Note: the PDK is modified. The flow below ran on ASAP7 with modified .lib files, in which the cells' delays, pin capacitances and power were randomly rescaled. The results are therefore not those of the original ASAP7. The other PDK files (.lef, .gds, wire RC) are unchanged.

==> config.mk <==
export PLATFORM = asap7
export DESIGN_NAME = gait_sequencer
export DESIGN_NICKNAME = d
export VERILOG_FILES = /design/src/rtl/gait_pkg.sv /design/src/rtl/step_prescaler.sv /design/src/rtl/gait_sequencer.sv
export SDC_FILE = /design/constraint.sdc
export NUM_CORES = 1
export LEC_CHECK = 0
export BUFFER_PORTS_ARGS = -buffer_cell BUFx2_ASAP7_75t_R
export CAP_MARGIN = 20
export CELL_PAD_IN_SITES_DETAIL_PLACEMENT = 1
export CELL_PAD_IN_SITES_GLOBAL_PLACEMENT = 1
export CORE_MARGIN = 2.5
export CORE_UTILIZATION = 50
export CORNER = TC
export CTS_CLUSTER_DIAMETER = 40
export CTS_CLUSTER_SIZE = 14
export DETAILED_ROUTE_END_ITERATION = 6
export PLACE_DENSITY = 0.79
export SYNTH_ARGS = -nofsm -noshare
export SYNTH_HDL_FRONTEND = slang
export SYNTH_HIERARCHICAL = 1
export SYNTH_MINIMUM_KEEP_SIZE = 0
export SYNTH_SLANG_ARGS = --single-unit
export TC_NLDM_LIB_FILES = /design/modified/asap7sc7p5t_AO_RVT_TT_nldm_211120.lib /design/modified/asap7sc7p5t_INVBUF_RVT_TT_nldm_220122.lib /design/modified/asap7sc7p5t_OA_RVT_TT_nldm_211120.lib /design/modified/asap7sc7p5t_SIMPLE_RVT_TT_nldm_211120.lib /design/modified/asap7sc7p5t_SEQ_RVT_TT_nldm_220123.lib
export TNS_END_PERCENT = 100
==> constraint.sdc <==
# times in ps, capacitances in fF
create_clock -name clk -period 730 [get_ports clk]
set_input_delay 109.5 -clock clk [delete_from_list [all_inputs] [get_ports clk]]
set_output_delay 109.5 -clock clk [all_outputs]
set_load 2 [all_outputs]
==> src/rtl/gait_pkg.sv <==
// Shared definitions for the gait sequencer: state encoding and step-divider
// speed selects.
package gait_pkg;

  typedef enum logic [1:0] {
    ST_IDLE   = 2'd0,
    ST_HOMING = 2'd1,
    ST_RUN    = 2'd2,
    ST_PARK   = 2'd3
  } gait_state_t;

  localparam logic [1:0] SPEED_DIV1 = 2'd0;
  localparam logic [1:0] SPEED_DIV2 = 2'd1;
  localparam logic [1:0] SPEED_DIV4 = 2'd2;
  localparam logic [1:0] SPEED_DIV8 = 2'd3;

  localparam int DIV_W = 3;

  // Terminal divider count for a speed select: a step fires every 2^speed ticks.
  function automatic logic [DIV_W-1:0] div_limit(input logic [1:0] speed);
    logic [DIV_W-1:0] lim;
    case (speed)
      SPEED_DIV1: lim = 3'd0;
      SPEED_DIV2: lim = 3'd1;
      SPEED_DIV4: lim = 3'd3;
      default:    lim = 3'd7;
    endcase
    return lim;
  endfunction

endpackage

==> src/rtl/step_prescaler.sv <==
// Base-rate prescaler: counts 0..P-1 and pulses tick for one cycle at P-1.
// Held at zero while clear is high.
module step_prescaler #(
  parameter int unsigned P = 10
) (
  input  logic clk,
  input  logic rst_n,
  input  logic clear,
  output logic tick
);

  localparam int CNT_W = (P > 1) ? $clog2(P) : 1;
  localparam logic [CNT_W-1:0] CNT_LAST = CNT_W'(P - 1);

  logic [CNT_W-1:0] r_cnt;

  always_ff @(posedge clk or negedge rst_n) begin
    if (!rst_n) begin
      r_cnt <= '0;
    end else if (clear || (r_cnt == CNT_LAST)) begin
      r_cnt <= '0;
    end else begin
      r_cnt <= r_cnt + CNT_W'(1);
    end
  end

  assign tick = !clear && (r_cnt == CNT_LAST);

endmodule

==> src/rtl/gait_sequencer.sv <==
// Gait sequencer: homes the servos, then walks a gait-table index at a
// programmable step rate and parks on index 0 before halting.
//
//   state  | meaning
//   IDLE   | servos disabled at HOME, index 0, waiting for start
//   HOMING | servos disabled, dwelling for the homing time
//   RUN    | servos enabled, index stepping in the latched direction
//   PARK   | still stepping, halts once the index lands on 0
module gait_sequencer
  import gait_pkg::*;
#(
  parameter int unsigned CLK_HZ       = 12000000,
  parameter int unsigned STEP_HZ      = 40,
  parameter int unsigned ROM_SIZE     = 64,
  parameter int unsigned HOME_SECONDS = 7
) (
  input  logic       clk,
  input  logic       rst_n,
  input  logic       start,
  input  logic       stop,
  input  logic       reverse,
  input  logic [1:0] speed,
  output logic [7:0] position,
  output logic       enable,
  output logic       step,
  output logic       cycle_done,
  output logic       busy
);

  localparam int unsigned P = CLK_HZ / STEP_HZ;
  localparam int unsigned H = HOME_SECONDS * CLK_HZ;
  localparam int HOME_W = (H > 1) ? $clog2(H) : 1;
  localparam logic [HOME_W-1:0] HOME_LAST = HOME_W'(H - 1);
  localparam logic [7:0] POS_LAST = 8'(ROM_SIZE - 1);

  gait_state_t       r_state, w_state_next;
  logic [7:0]        r_pos, w_pos_next;
  logic              r_dir, r_step, r_cycle_done;
  logic [DIV_W-1:0]  r_div;
  logic [HOME_W-1:0] r_home_cnt;
  logic              w_tick, w_active, w_clear, w_div_hit, w_step_now;
  logic              w_home_done, w_wrap;

  assign w_active = (r_state == ST_RUN) || (r_state == ST_PARK);
  assign w_clear  = !w_active;

  step_prescaler #(.P(P)) u_prescaler (
    .clk   (clk),
    .rst_n (rst_n),
    .clear (w_clear),
    .tick  (w_tick)
  );

  always_comb begin
    w_pos_next = r_pos;
    if (r_dir) begin
      w_pos_next = (r_pos == 8'd0) ? POS_LAST : r_pos - 8'd1;
    end else begin
      w_pos_next = (r_pos == POS_LAST) ? 8'd0 : r_pos + 8'd1;
    end
  end

  assign w_wrap      = (w_pos_next == 8'd0);
  assign w_div_hit   = w_tick && (r_div >= div_limit(speed));
  assign w_home_done = (r_home_cnt == HOME_LAST);

  always_ff @(posedge clk or negedge rst_n) begin
    if (!rst_n) begin
      r_state <= ST_IDLE;
    end else begin
      r_state <= w_state_next;
    end
  end

  always_comb begin
    w_state_next = r_state;
    w_step_now   = 1'b0;
    case (r_state)
      ST_IDLE: begin
        if (start && !stop) w_state_next = ST_HOMING;
      end
      ST_HOMING: begin
        if (stop)             w_state_next = ST_IDLE;
        else if (w_home_done) w_state_next = ST_RUN;
      end
      ST_RUN: begin
        w_step_now = w_div_hit;
        if (stop) w_state_next = ST_PARK;
      end
      ST_PARK: begin
        // Resuming keeps the running step cadence; it never adds a step.
        if (start && !stop) begin
          w_state_next = ST_RUN;
          w_step_now   = w_div_hit;
        end else if (r_pos == 8'd0) begin
          w_state_next = ST_IDLE;
        end else begin
          w_step_now = w_div_hit;
          if (w_div_hit && w_wrap) w_state_next = ST_IDLE;
        end
      end
      default: w_state_next = ST_IDLE;
    endcase
  end

  always_ff @(posedge clk or negedge rst_n) begin
    if (!rst_n) begin
      r_pos        <= 8'd0;
      r_dir        <= 1'b0;
      r_step       <= 1'b0;
      r_cycle_done <= 1'b0;
      r_div        <= '0;
      r_home_cnt   <= '0;
    end else begin
      r_step       <= w_step_now;
      r_cycle_done <= w_step_now && w_wrap;

      if ((r_state == ST_HOMING) && !stop && !w_home_done) r_home_cnt <= r_home_cnt + HOME_W'(1);
      else                                                 r_home_cnt <= '0;

      if (!w_active)   r_div <= '0;
      else if (w_tick) r_div <= w_div_hit ? '0 : r_div + DIV_W'(1);

      if (w_step_now) begin
        r_pos <= w_pos_next;
        if (w_wrap) r_dir <= reverse;
      end else if (!w_active) begin
        r_pos <= 8'd0;
      end

      if ((r_state == ST_HOMING) && (w_state_next == ST_RUN)) r_dir <= reverse;
    end
  end

  assign position   = r_pos;
  assign enable     = w_active;
  assign step       = r_step;
  assign cycle_done = r_cycle_done;
  assign busy       = (r_state != ST_IDLE);

endmodule

==> asap7_excerpts/config.mk <==
# From asap7/config.mk (excerpt)
# The design's config.mk overrides what is set with ?=.
export DONT_USE_CELLS          = *x1p*_ASAP7* *xp*_ASAP7*
export DONT_USE_CELLS          += SDF* ICG*
export IO_PLACER_H             ?= M4
export IO_PLACER_V             ?= M5
export MIN_ROUTING_LAYER       ?= M2
export MIN_CLK_ROUTING_LAYER   ?= M4
export MAX_ROUTING_LAYER       ?= M7
==> asap7_excerpts/tech.lef <==
# From asap7/lef/asap7_tech_1x_201209.lef (excerpt)
LAYER M1
  TYPE ROUTING ;
  DIRECTION VERTICAL ;
  PITCH 0.036 ;
  WIDTH 0.018 ;
END M1
LAYER M2
  TYPE ROUTING ;
  DIRECTION HORIZONTAL ;
  WIDTH 0.018 ;
  PITCH 0.045 0.036 ;
END M2
LAYER M3
  TYPE ROUTING ;
  DIRECTION VERTICAL ;
  PITCH 0.036 ;
  WIDTH 0.018 ;
END M3
LAYER M4
  TYPE ROUTING ;
  DIRECTION HORIZONTAL ;
  PITCH 0.048 ;
  WIDTH 0.024 ;
END M4
LAYER M5
  TYPE ROUTING ;
  DIRECTION VERTICAL ;
  PITCH 0.048 ;
  WIDTH 0.024 ;
END M5
LAYER M6
  TYPE ROUTING ;
  DIRECTION HORIZONTAL ;
  PITCH 0.064 ;
  WIDTH 0.032 ;
END M6
LAYER M7
  TYPE ROUTING ;
  DIRECTION VERTICAL ;
  PITCH 0.064 ;
  WIDTH 0.032 ;
  TYPE ROUTING ;
  DIRECTION VERTICAL ;
END M7
# From asap7/lef/asap7sc7p5t_28_R_1x_220121a.lef (excerpt)
SITE asap7sc7p5t
  CLASS CORE ;
  SIZE 0.054 BY 0.270 ;
END asap7sc7p5t
==> asap7_excerpts/setRC.tcl <==
# From asap7/setRC.tcl (excerpt)
# Resistance in kohm and capacitance in fF, per um of wire. Final timing uses extracted values instead.
set_layer_rc -layer M2 -resistance 4.62311E-02 -capacitance 1.84542E-01
set_layer_rc -layer M3 -resistance 3.63251E-02 -capacitance 1.53955E-01
set_layer_rc -layer M4 -resistance 2.03083E-02 -capacitance 1.89434E-01
set_layer_rc -layer M5 -resistance 1.93005E-02 -capacitance 1.71593E-01
set_layer_rc -layer M6 -resistance 1.18619E-02 -capacitance 1.76146E-01
set_layer_rc -layer M7 -resistance 1.25311E-02 -capacitance 1.47030E-01
set_wire_rc -signal -resistance 3.23151E-02 -capacitance 1.73323E-01
set_wire_rc -clock -resistance 5.13971E-02 -capacitance 1.44549E-01
==> asap7_excerpts/modified/cells.lib <==
/* modified .lib: these are not the original PDK's values */
/* An excerpt, not the whole library; the values are the modified ones that the flow read. Cells:
   for some kinds of gate, the type with the most instances after synthesis. It also covers part of
   the worst setup path after layout. Delay tables are given for some arcs of that path, cut to the
   rows and columns near its slews and loads. Of an arc's conditions, only those that set its delay
   on the path are kept. The other tables are samples, cut to their first index points. All files
   have the units and conditions of the first. Other cells, attributes and tables are omitted. */
/* /design/modified/asap7sc7p5t_AO_RVT_TT_nldm_211120.lib (modified) */
library (asap7sc7p5t_AO_RVT_TT_nldm_211120) {
  delay_model : table_lookup;
  capacitive_load_unit (1,ff);
  leakage_power_unit : "1pW";
  time_unit : "1ps";
  voltage_unit : "1V";
  nom_voltage : 0.7;
  lu_table_template (delay_template_7x7_x1) {
    variable_1 : input_net_transition;
    variable_2 : total_output_net_capacitance;
  }
  cell (AO21x1_ASAP7_75t_R) {
    area : 0.08748;
    leakage_power () {
      value : 95.8531;
    }
    pin (Y) {
      direction : output;
      function : "(A1 * A2) + (B)";
      timing () {
        related_pin : "A1";
        timing_sense : positive_unate;
        timing_type : combinational;
        cell_rise (delay_template_7x7_x1) {
          index_1 ("5, 10, 20");
          index_2 ("0.72, 1.44, 2.88");
          values ( \
            "19.1845, 22.9499, 29.7921", \
            "20.4592, 24.2228, 31.0587", \
            "22.8008, 26.5684, 33.4182" \
          );
        }
      }
    }
    pin (A1) {
      direction : input;
      capacitance : 0.478181;
    }
    pin (A2) {
      direction : input;
      capacitance : 0.490217;
    }
    pin (B) {
      direction : input;
      capacitance : 0.490834;
    }
  }
}
/* /design/modified/asap7sc7p5t_INVBUF_RVT_TT_nldm_220122.lib (modified) */
library (asap7sc7p5t_INVBUF_RVT_TT_nldm_211120) {
  lu_table_template (delay_template_7x7_x1) {
    variable_1 : input_net_transition;
    variable_2 : total_output_net_capacitance;
  }
  cell (BUFx2_ASAP7_75t_R) {
    area : 0.0729;
    leakage_power () {
      value : 111.869;
    }
    pin (Y) {
      direction : output;
      function : "A";
      timing () {
        related_pin : "A";
        timing_sense : positive_unate;
        timing_type : combinational;
        cell_rise (delay_template_7x7_x1) {
          index_1 ("5, 10");
          index_2 ("1.44, 2.88");
          values ( \
            "15.9394, 19.0601", \
            "17.6125, 20.6677" \
          );
        }
      }
    }
    pin (A) {
      direction : input;
      capacitance : 0.464823;
    }
  }
  cell (INVx1_ASAP7_75t_R) {
    area : 0.04374;
    leakage_power () {
      value : 43.9966;
    }
    pin (Y) {
      direction : output;
      function : "!A";
      timing () {
        related_pin : "A";
        timing_sense : negative_unate;
        timing_type : combinational;
        cell_rise (delay_template_7x7_x1) {
          index_1 ("5, 10, 20");
          index_2 ("0.72, 1.44");
          values ( \
            "9.04837, 12.892", \
            "11.3962, 15.2168", \
            "15.1871, 20.0019" \
          );
        }
      }
    }
    pin (A) {
      direction : input;
      capacitance : 0.812106;
    }
  }
}
/* /design/modified/asap7sc7p5t_OA_RVT_TT_nldm_211120.lib (modified) */
library (asap7sc7p5t_OA_RVT_TT_nldm_211120) {
  lu_table_template (delay_template_7x7_x1) {
    variable_1 : input_net_transition;
    variable_2 : total_output_net_capacitance;
  }
  cell (OAI21x1_ASAP7_75t_R) {
    area : 0.11664;
    leakage_power () {
      value : 117.671;
    }
    pin (Y) {
      direction : output;
      function : "(!A1 * !A2) + (!B)";
      timing () {
        related_pin : "A1";
        timing_sense : negative_unate;
        timing_type : combinational;
        cell_rise (delay_template_7x7_x1) {
          index_1 ("5, 10, 20");
          index_2 ("0.72, 1.44");
          values ( \
            "12.3979, 15.8177", \
            "14.2183, 17.6724", \
            "17.9942, 21.6276" \
          );
        }
      }
    }
    pin (A1) {
      direction : input;
      capacitance : 1.42387;
    }
    pin (A2) {
      direction : input;
      capacitance : 1.2192;
    }
    pin (B) {
      direction : input;
      capacitance : 1.60088;
    }
  }
}
/* /design/modified/asap7sc7p5t_SIMPLE_RVT_TT_nldm_211120.lib (modified) */
library (asap7sc7p5t_SIMPLE_RVT_TT_nldm_211120) {
  lu_table_template (delay_template_7x7_x1) {
    variable_1 : input_net_transition;
    variable_2 : total_output_net_capacitance;
  }
  power_lut_template (power_template_7x7_x1) {
    variable_1 : input_transition_time;
    variable_2 : total_output_net_capacitance;
  }
  cell (AND2x4_ASAP7_75t_R) {
    area : 0.1458;
    pin (Y) {
      direction : output;
      function : "(A * B)";
      timing () {
        related_pin : "B";
        timing_sense : positive_unate;
        timing_type : combinational;
        cell_rise (delay_template_7x7_x1) {
          index_1 ("10, 20");
          index_2 ("2.88, 5.76");
          values ( \
            "24.6183, 28.9861", \
            "28.5201, 32.8768" \
          );
        }
      }
    }
    pin (A) {
      direction : input;
      capacitance : 0.91031;
    }
    pin (B) {
      direction : input;
      capacitance : 0.877911;
    }
  }
  cell (AND3x1_ASAP7_75t_R) {
    area : 0.08748;
    leakage_power () {
      value : 93.7068;
    }
    pin (Y) {
      direction : output;
      function : "(A * B * C)";
      internal_power () {
        related_pin : "C";
        rise_power (power_template_7x7_x1) {
          index_1 ("5, 10");
          index_2 ("0.72, 1.44");
          values ( \
            "0.0749968, 0.0782683", \
            "0.0725306, 0.0756522" \
          );
        }
      }
    }
    pin (A) {
      direction : input;
      capacitance : 0.524882;
    }
    pin (B) {
      direction : input;
      capacitance : 0.492183;
    }
    pin (C) {
      direction : input;
      capacitance : 0.491538;
    }
  }
  cell (MAJx2_ASAP7_75t_R) {
    area : 0.13122;
    leakage_power () {
      value : 137.649;
    }
    pin (Y) {
      direction : output;
      function : "(A * B) + (A * C) + (B * C)";
      timing () {
        related_pin : "A";
        timing_sense : positive_unate;
        timing_type : combinational;
        cell_rise (delay_template_7x7_x1) {
          index_1 ("5, 10, 20");
          index_2 ("1.44, 2.88");
          values ( \
            "22.8968, 26.9598", \
            "24.4554, 28.5103", \
            "27.8732, 31.9122" \
          );
        }
      }
    }
    pin (A) {
      direction : input;
      capacitance : 0.567737;
    }
    pin (B) {
      direction : input;
      capacitance : 1.07132;
    }
    pin (C) {
      direction : input;
      capacitance : 0.91106;
    }
  }
  cell (NAND2x1_ASAP7_75t_R) {
    area : 0.08748;
    leakage_power () {
      value : 44.7054;
    }
    pin (Y) {
      direction : output;
      function : "(!A) + (!B)";
      timing () {
        related_pin : "A";
        timing_sense : negative_unate;
        timing_type : combinational;
        cell_rise (delay_template_7x7_x1) {
          index_1 ("5, 10, 20");
          index_2 ("0.72, 1.44, 2.88");
          values ( \
            "17.3298, 22.28, 31.9351", \
            "20.1945, 25.3072, 34.9301", \
            "26.3037, 31.32, 41.0621" \
          );
        }
      }
      internal_power () {
        related_pin : "B";
        rise_power (power_template_7x7_x1) {
          index_1 ("5, 10");
          index_2 ("0.72, 1.44");
          values ( \
            "0.143482, 0.14919", \
            "0.137838, 0.142309" \
          );
        }
      }
    }
    pin (A) {
      direction : input;
      capacitance : 1.03969;
    }
    pin (B) {
      direction : input;
      capacitance : 1.03985;
    }
  }
  cell (NOR2x1_ASAP7_75t_R) {
    area : 0.08748;
    leakage_power () {
      value : 51.6996;
    }
    pin (Y) {
      direction : output;
      function : "(!A * !B)";
      timing () {
        related_pin : "A";
        timing_sense : negative_unate;
        timing_type : combinational;
        cell_rise (delay_template_7x7_x1) {
          index_1 ("5, 10, 20");
          index_2 ("0.72, 1.44, 2.88");
          values ( \
            "9.21118, 11.9957, 17.4812", \
            "10.7035, 13.51, 19.024", \
            "13.0728, 16.1957, 21.7393" \
          );
        }
      }
    }
    pin (A) {
      direction : input;
      capacitance : 1.11151;
    }
    pin (B) {
      direction : input;
      capacitance : 1.12907;
    }
  }
  cell (OR3x1_ASAP7_75t_R) {
    area : 0.08748;
    leakage_power () {
      value : 96.8108;
    }
    pin (Y) {
      direction : output;
      function : "(A) + (B) + (C)";
    }
    pin (A) {
      direction : input;
      capacitance : 0.561934;
    }
    pin (B) {
      direction : input;
      capacitance : 0.525409;
    }
    pin (C) {
      direction : input;
      capacitance : 0.525681;
    }
  }
  cell (OR4x1_ASAP7_75t_R) {
    area : 0.10206;
    pin (Y) {
      direction : output;
      function : "(A) + (B) + (C) + (D)";
      timing () {
        related_pin : "C";
        timing_sense : positive_unate;
        timing_type : combinational;
        cell_fall (delay_template_7x7_x1) {
          index_1 ("20, 40, 80, 160");
          index_2 ("1.44, 2.88, 5.76");
          values ( \
            "50.4616, 58.1706, 71.0935", \
            "54.9605, 62.657, 75.554", \
            "62.1965, 70.1934, 83.3958", \
            "72.8348, 81.1879, 94.7307" \
          );
        }
      }
      timing () {
        related_pin : "D";
        timing_sense : positive_unate;
        timing_type : combinational;
        cell_fall (delay_template_7x7_x1) {
          index_1 ("40, 80, 160");
          index_2 ("1.44, 2.88, 5.76, 11.52");
          values ( \
            "55.0232, 62.7029, 75.6219, 98.676", \
            "60.9014, 68.8856, 82.0157, 105.276", \
            "69.3061, 77.5925, 91.1109, 114.728" \
          );
        }
      }
    }
    pin (A) {
      direction : input;
      capacitance : 0.566366;
    }
    pin (B) {
      direction : input;
      capacitance : 0.524262;
    }
    pin (C) {
      direction : input;
      capacitance : 0.520388;
    }
    pin (D) {
      direction : input;
      capacitance : 0.53887;
    }
  }
  cell (OR5x1_ASAP7_75t_R) {
    area : 0.11664;
    pin (Y) {
      direction : output;
      function : "(A) + (B) + (C) + (D) + (E)";
      timing () {
        related_pin : "C";
        timing_sense : positive_unate;
        timing_type : combinational;
        cell_fall (delay_template_7x7_x1) {
          index_1 ("20, 40, 80");
          index_2 ("2.88, 5.76");
          values ( \
            "67.8327, 81.7066", \
            "72.3512, 86.2329", \
            "80.2359, 94.2664" \
          );
        }
      }
      timing () {
        related_pin : "E";
        timing_sense : positive_unate;
        timing_type : combinational;
        cell_fall (delay_template_7x7_x1) {
          index_1 ("20, 40, 80");
          index_2 ("2.88, 5.76");
          values ( \
            "70.4583, 84.3337", \
            "74.2421, 88.1157", \
            "80.1304, 94.1316" \
          );
        }
      }
    }
    pin (A) {
      direction : input;
      capacitance : 0.490828;
    }
    pin (B) {
      direction : input;
      capacitance : 0.446184;
    }
    pin (C) {
      direction : input;
      capacitance : 0.444606;
    }
    pin (D) {
      direction : input;
      capacitance : 0.445204;
    }
    pin (E) {
      direction : input;
      capacitance : 0.480647;
    }
  }
  cell (TIEHIx1_ASAP7_75t_R) {
    area : 0.04374;
    leakage_power () {
      value : 0.613783;
    }
    pin (H) {
      direction : output;
      function : "1";
    }
  }
  cell (XOR2x2_ASAP7_75t_R) {
    area : 0.16038;
    leakage_power () {
      value : 220.151;
    }
    pin (Y) {
      direction : output;
      function : "(A * !B) + (!A * B)";
      timing () {
        related_pin : "B";
        timing_sense : negative_unate;
        timing_type : combinational;
        when : "A";
        cell_rise (delay_template_7x7_x1) {
          index_1 ("20, 40, 80");
          index_2 ("1.44, 2.88");
          values ( \
            "47.929, 52.7425", \
            "55.3919, 60.2889", \
            "66.042, 70.8528" \
          );
        }
      }
    }
    pin (A) {
      direction : input;
      capacitance : 0.90242;
    }
    pin (B) {
      direction : input;
      capacitance : 0.95259;
    }
  }
}
/* /design/modified/asap7sc7p5t_SEQ_RVT_TT_nldm_220123.lib (modified) */
library (asap7sc7p5t_SEQ_RVT_TT_nldm_220123) {
  lu_table_template (delay_template_7x7) {
    variable_1 : input_net_transition;
    variable_2 : total_output_net_capacitance;
  }
  power_lut_template (passive_power_template_7x1) {
    variable_1 : input_transition_time;
  }
  cell (DFFASRHQNx1_ASAP7_75t_R) {
    area : 0.37908;
    leakage_power () {
      value : 242.386;
    }
    pin (QN) {
      direction : output;
      function : "IQN";
      timing () {
        related_pin : "CLK";
        timing_sense : non_unate;
        timing_type : rising_edge;
        cell_fall (delay_template_7x7) {
          index_1 ("20, 40");
          index_2 ("1.44, 2.88, 5.76, 11.52");
          values ( \
            "93.561, 107.013, 126.892, 158.891", \
            "101.945, 115.401, 135.286, 167.308" \
          );
        }
      }
    }
    pin (CLK) {
      direction : input;
      capacitance : 0.439754;
      internal_power () {
        when : "(!D * !RESETN * !SETN * !QN)";
        rise_power (passive_power_template_7x1) {
          index_1 ("5, 10, 20");
          values ( \
            "0.157538, 0.155824, 0.152945" \
          );
        }
      }
    }
    pin (D) {
      direction : input;
      capacitance : 0.533595;
    }
    pin (RESETN) {
      direction : input;
      capacitance : 0.7028;
    }
    pin (SETN) {
      direction : input;
      capacitance : 1.02548;
    }
    ff (IQN,IQNN) {
      clear : "!SETN";
      clocked_on : "CLK";
      next_state : "!D";
      preset : "!RESETN";
    }
  }
}
# results with the modified .lib
* Cells and area after synthesis, for the excerpt's cell types
** Cells by type
- DFFASRHQNx1 :: count 62, total area 23.503 um^2
- AND3x1 :: count 49, total area 4.287 um^2
- NAND2x1 :: count 31, total area 2.712 um^2
- OR3x1 :: count 29, total area 2.537 um^2
- INVx1 :: count 23, total area 1.006 um^2
- OAI21x1 :: count 15, total area 1.750 um^2
- OR4x1 :: count 15, total area 1.531 um^2
- BUFx2 :: count 12, total area 0.875 um^2
- NOR2x1 :: count 11, total area 0.962 um^2
- XOR2x2 :: count 9, total area 1.443 um^2
- AO21x1 :: count 8, total area 0.700 um^2
- OR5x1 :: count 4, total area 0.467 um^2
- TIEHIx1 :: count 2, total area 0.087 um^2
- AND2x4 :: count 1, total area 0.146 um^2
- MAJx2 :: count 1, total area 0.131 um^2
- types not in the excerpt (13) :: count 70, total area 7.305 um^2
- all cells :: count 342, total area 49.441 um^2

* Worst setup path after layout, arc by arc
Loads are pin plus wire capacitance. Wire resistance can move a delay away from a plain table lookup.
** Launch
- Path kind :: reg2reg
- Launch clock arrival :: 53.1 ps
** Arc by arc
- DFFASRHQNx1 :: timing arc CLK to QN, transitions rise to fall, input wire delay 0.0 ps, slew at the input 27.2 ps, fanout 5, output load 4.42 fF, arc delay 120.5 ps
- OR4x1 :: timing arc D to Y, transitions fall to fall, input wire delay 0.1 ps, slew at the input 74.4 ps, fanout 8, output load 6.51 fF, arc delay 83.6 ps
- OR5x1 :: timing arc C to Y, transitions fall to fall, input wire delay 1.1 ps, slew at the input 65.0 ps, fanout 6, output load 4.44 fF, arc delay 84.5 ps
- OR4x1 :: timing arc C to Y, transitions fall to fall, input wire delay 0.7 ps, slew at the input 52.7 ps, fanout 5, output load 4.07 fF, arc delay 70.3 ps
- OR5x1 :: timing arc E to Y, transitions fall to fall, input wire delay 0.3 ps, slew at the input 45.9 ps, fanout 5, output load 4.33 fF, arc delay 81.8 ps
- OR4x1 :: timing arc D to Y, transitions fall to fall, input wire delay 0.5 ps, slew at the input 51.4 ps, fanout 4, output load 3.61 fF, arc delay 67.5 ps
- XOR2x2 :: timing arc B to Y, transitions fall to rise, input wire delay 0.5 ps, slew at the input 42.1 ps, fanout 1, output load 1.01 fF, arc delay 54.5 ps
- AND2x4 :: timing arc B to Y, transitions rise to rise, input wire delay 0.1 ps, slew at the input 14.9 ps, fanout 1, output load 0.68 fF, arc delay 23.2 ps
** End of the path
- Arrival :: 642.4 ps
- Required time :: 760.2 ps
- Setup slack :: 117.8 ps

# results with the modified .lib
==> reports/qor.yml <==
detailed_routing:
  wl_m3_um: 485
  avgRoutedWirePerCell_um: 1.91
  wl_m2_um: 356
  drtIter0Drc: 95
  vias: 3401
  antenna_left: 0
  drcViolationCount: 0
  dr.pass1.iters: 4
  wl_m4_um: 74
  wl_um: 942
  vias_per_cell: 6.90
floorplan:
  core_area_um2: 96.1
  initial_utilization: 0.515
  ios: 19
  die_h_um: 14.9
  dieArea_um2: 223
  chipWidth_um: 14.9
  rows: 36
final_layout:
  diodes: 0
  drive_gt1_frac: 0.200
  area_growth_pct: 12.3
  fillers: 691
  nets: 425
worst_setup_path:
  crit_path_end: "r_home_cnt[25]$_DFF_PN0_"
  r2r-end: "r_home_cnt[25]$_DFF_PN0_"
  cp_max_fo: 8
  startpoint_type: "register"
  crit_type: "reg2reg"
  critical_path.startpoint: "r_home_cnt[0]$_DFF_PN0_"
  r2r_cells: 7
  reg2reg_from: "r_home_cnt[0]$_DFF_PN0_"
  crit_required_ps: 760
  regToRegSetupSlack_ps: 118
  critPathArrivalTime_ps: 642
  end_kind: "register"
grt:
  grt_pass1_wl_um: 1560
  grt_max_degree: 63
  grt_pass1_vias: 3331
  grtUsageTotal: 0.0518
  grt-ovfl-total: 0
synth:
  synthCells: 342
  yosysWarnings: 33
  avgSynthCellArea_um2: 0.145
  synth_largest_area_cell: "DFFASRHQNx1"
  synth_top_area_frac: 0.475
  synth.area.top_cells: "DFFASRHQNx1 (48%), AND3x1 (8.7%), NAND2x1 (5.5%)"
  synthFlopType: "DFFASRHQNx1"
  seq_area_frac_synth: 0.475
  synthArstFlopShare: 1.00
  synth-seq-cells: 62
  netlist_area_um2: 49.4
  netlist-cell-type-count: 28
clocking:
  numCtsBuffers: 9
  tritoncts: "done"
  clkTransAtPathRegs_ps: 31
  clockBufferDepth: 2
  cts-hold-fix-buffers: 0
  root_buffer: "BUFx2"
  post-cts-setup-buffers: 0
  htreeDepth: 3
  post_cts_resized: 0
  clk_latency_ps: 55
  clock-sinks: 62
power_and_ir_drop:
  max-vdd-ir-drop_uv: 799
  total_power_w: 0.0000868
  powerDensity_nw_per_um2: 1560
  leakagePower_nw: 35.2
placement:
  dp_slack_ps: 127
  place.gp.congestion: 0.547
  dp_hpwl_um: 690
  io_buffers: 18
timing:
  setup_viol_count_final: 0
  timing.final.crit_share: 0.839
  hold_viol: 0
  tightest_slew_ps: 257
  max_freq_ghz: 1.63
  setup_ws_ps: 118
  fin_tns_setup_ps: 0
  rsz0062_at_grt: "false"
  slew_viol_final: 0
  fin_crit_ps: 612
  slew_headroom: 0.196
  clock_skew_ps: 6.34
outcome:
  status: "completed"
flow_run:
  maxCapViolations: 0
min_path:
  hp-start: "reverse"
  hold_class: "in2reg"
Yosys cell counts (all sizes together), types with 4 or more instances:
cell,instances
AND2,16
AND3,50
AND4,17
AO21,8
AOI21,5
BUF,14
DFFASRHQN,62
INV,24
NAND2,31
NOR2,11
OAI21,15
OR2,16
OR3,29
OR4,15
OR5,4
XNOR2,6
XOR2,9
cell families after synthesis:
logic type,after synthesis,synth area share
adders and majority gates,1,0.00265
AOI/OAI and AO/OA,32,0.0731
other,2,0.00177
buffers and inverters,38,0.0428
and+or+nand+nor,192,0.356
xor gates and xnor gates,15,0.0487
DFF,62,0.475
cells in the final DEF (no fill, tap or decap), types with 15 or more instances in the layout:
cell type,netlist,routed
AND2x2,15,15
AND4x1,17,17
BUFx2,12,27
OR3x1,29,29
TIEHIx1,2,62
OAI21x1,15,15
NAND2x1,31,31
OR4x1,15,15
DFFASRHQNx1,62,62
AND3x1,49,49
OR2x2,16,16
INVx1,23,23
cell type report:
cell class / instances / area [um2] / area share
inverters: 24 / 1.06 / 0.0192
multi-input cells: 240 / 23.7 / 0.427
clock buffers: 10 / 0.773 / 0.0139
well taps: 72 / 2.10 / 0.0378
clock inverters: 4 / 0.248 / 0.00446
repair buffers: 19 / 1.40 / 0.0252
tie cells: 62 / 2.71 / 0.0488
flip-flops and latches: 62 / 23.5 / 0.423
where the power goes:
group	internal (W)	switching [W]	leakage, nW
clock network	0.0000106	0.0000349	0.813
registers	0.0000354	0.000000246	7.98
logic	0.000000658	0.00000501	26.4
total	0.0000466	0.0000401	35.2
flip-flops by register name, summed over array words and instances (netlist names):
| signal | cells |
|---|---|
| position | 8 |
| r_div | 3 |
| r_home_cnt | 27 |
| r_dir | 1 |
| cycle_done | 1 |
| u_prescaler/r_cnt | 19 |
| step | 1 |
| r_state | 2 |
critical path, cell delays in order (launching register included):
cell	delay, ps
DFFASRHQNx1	121
OR4x1	84
OR5x1	84
OR4x1	70
OR5x1	82
OR4x1	67
XOR2x2	54
AND2x4	23
per-layer routing:
layer,GRT usage,part of all wire,vias to the layer above
M1,-,-,1275
M2,0.114,0.38,1940
M3,0.105,0.51,162
M4,0.0151,0.079,24
M5,0.0168,0.027,0
M6,0,0,0
M7,0,0,-
metrics by stage:
stage                     std cells  utilization  hold WS, ps  instance area, um2
after floorplan                 402            -         78.2                52.1
after global placement          479        0.568          106                54.5
after detailed placement        479        0.568          107                54.5
after CTS                       493        0.578         61.0                55.5
after global routing            493        0.578         57.7                55.5
final                           493        0.578         62.2                55.5
worst min path at each step:
stage | end | depth (start not counted)
after global routing | r_dir$_DFFE_PN0P_ | 2
after CTS | r_dir$_DFFE_PN0P_ | 2
final | r_dir$_DFFE_PN0P_ | 2
after global placement | u_prescaler/r_cnt[4]$_DFF_PN0_ | 2
after detailed placement | u_prescaler/r_cnt[4]$_DFF_PN0_ | 2
after floorplan | cycle_done$_DFF_PN0_ | 0
(Power assumes the default switching activity.)
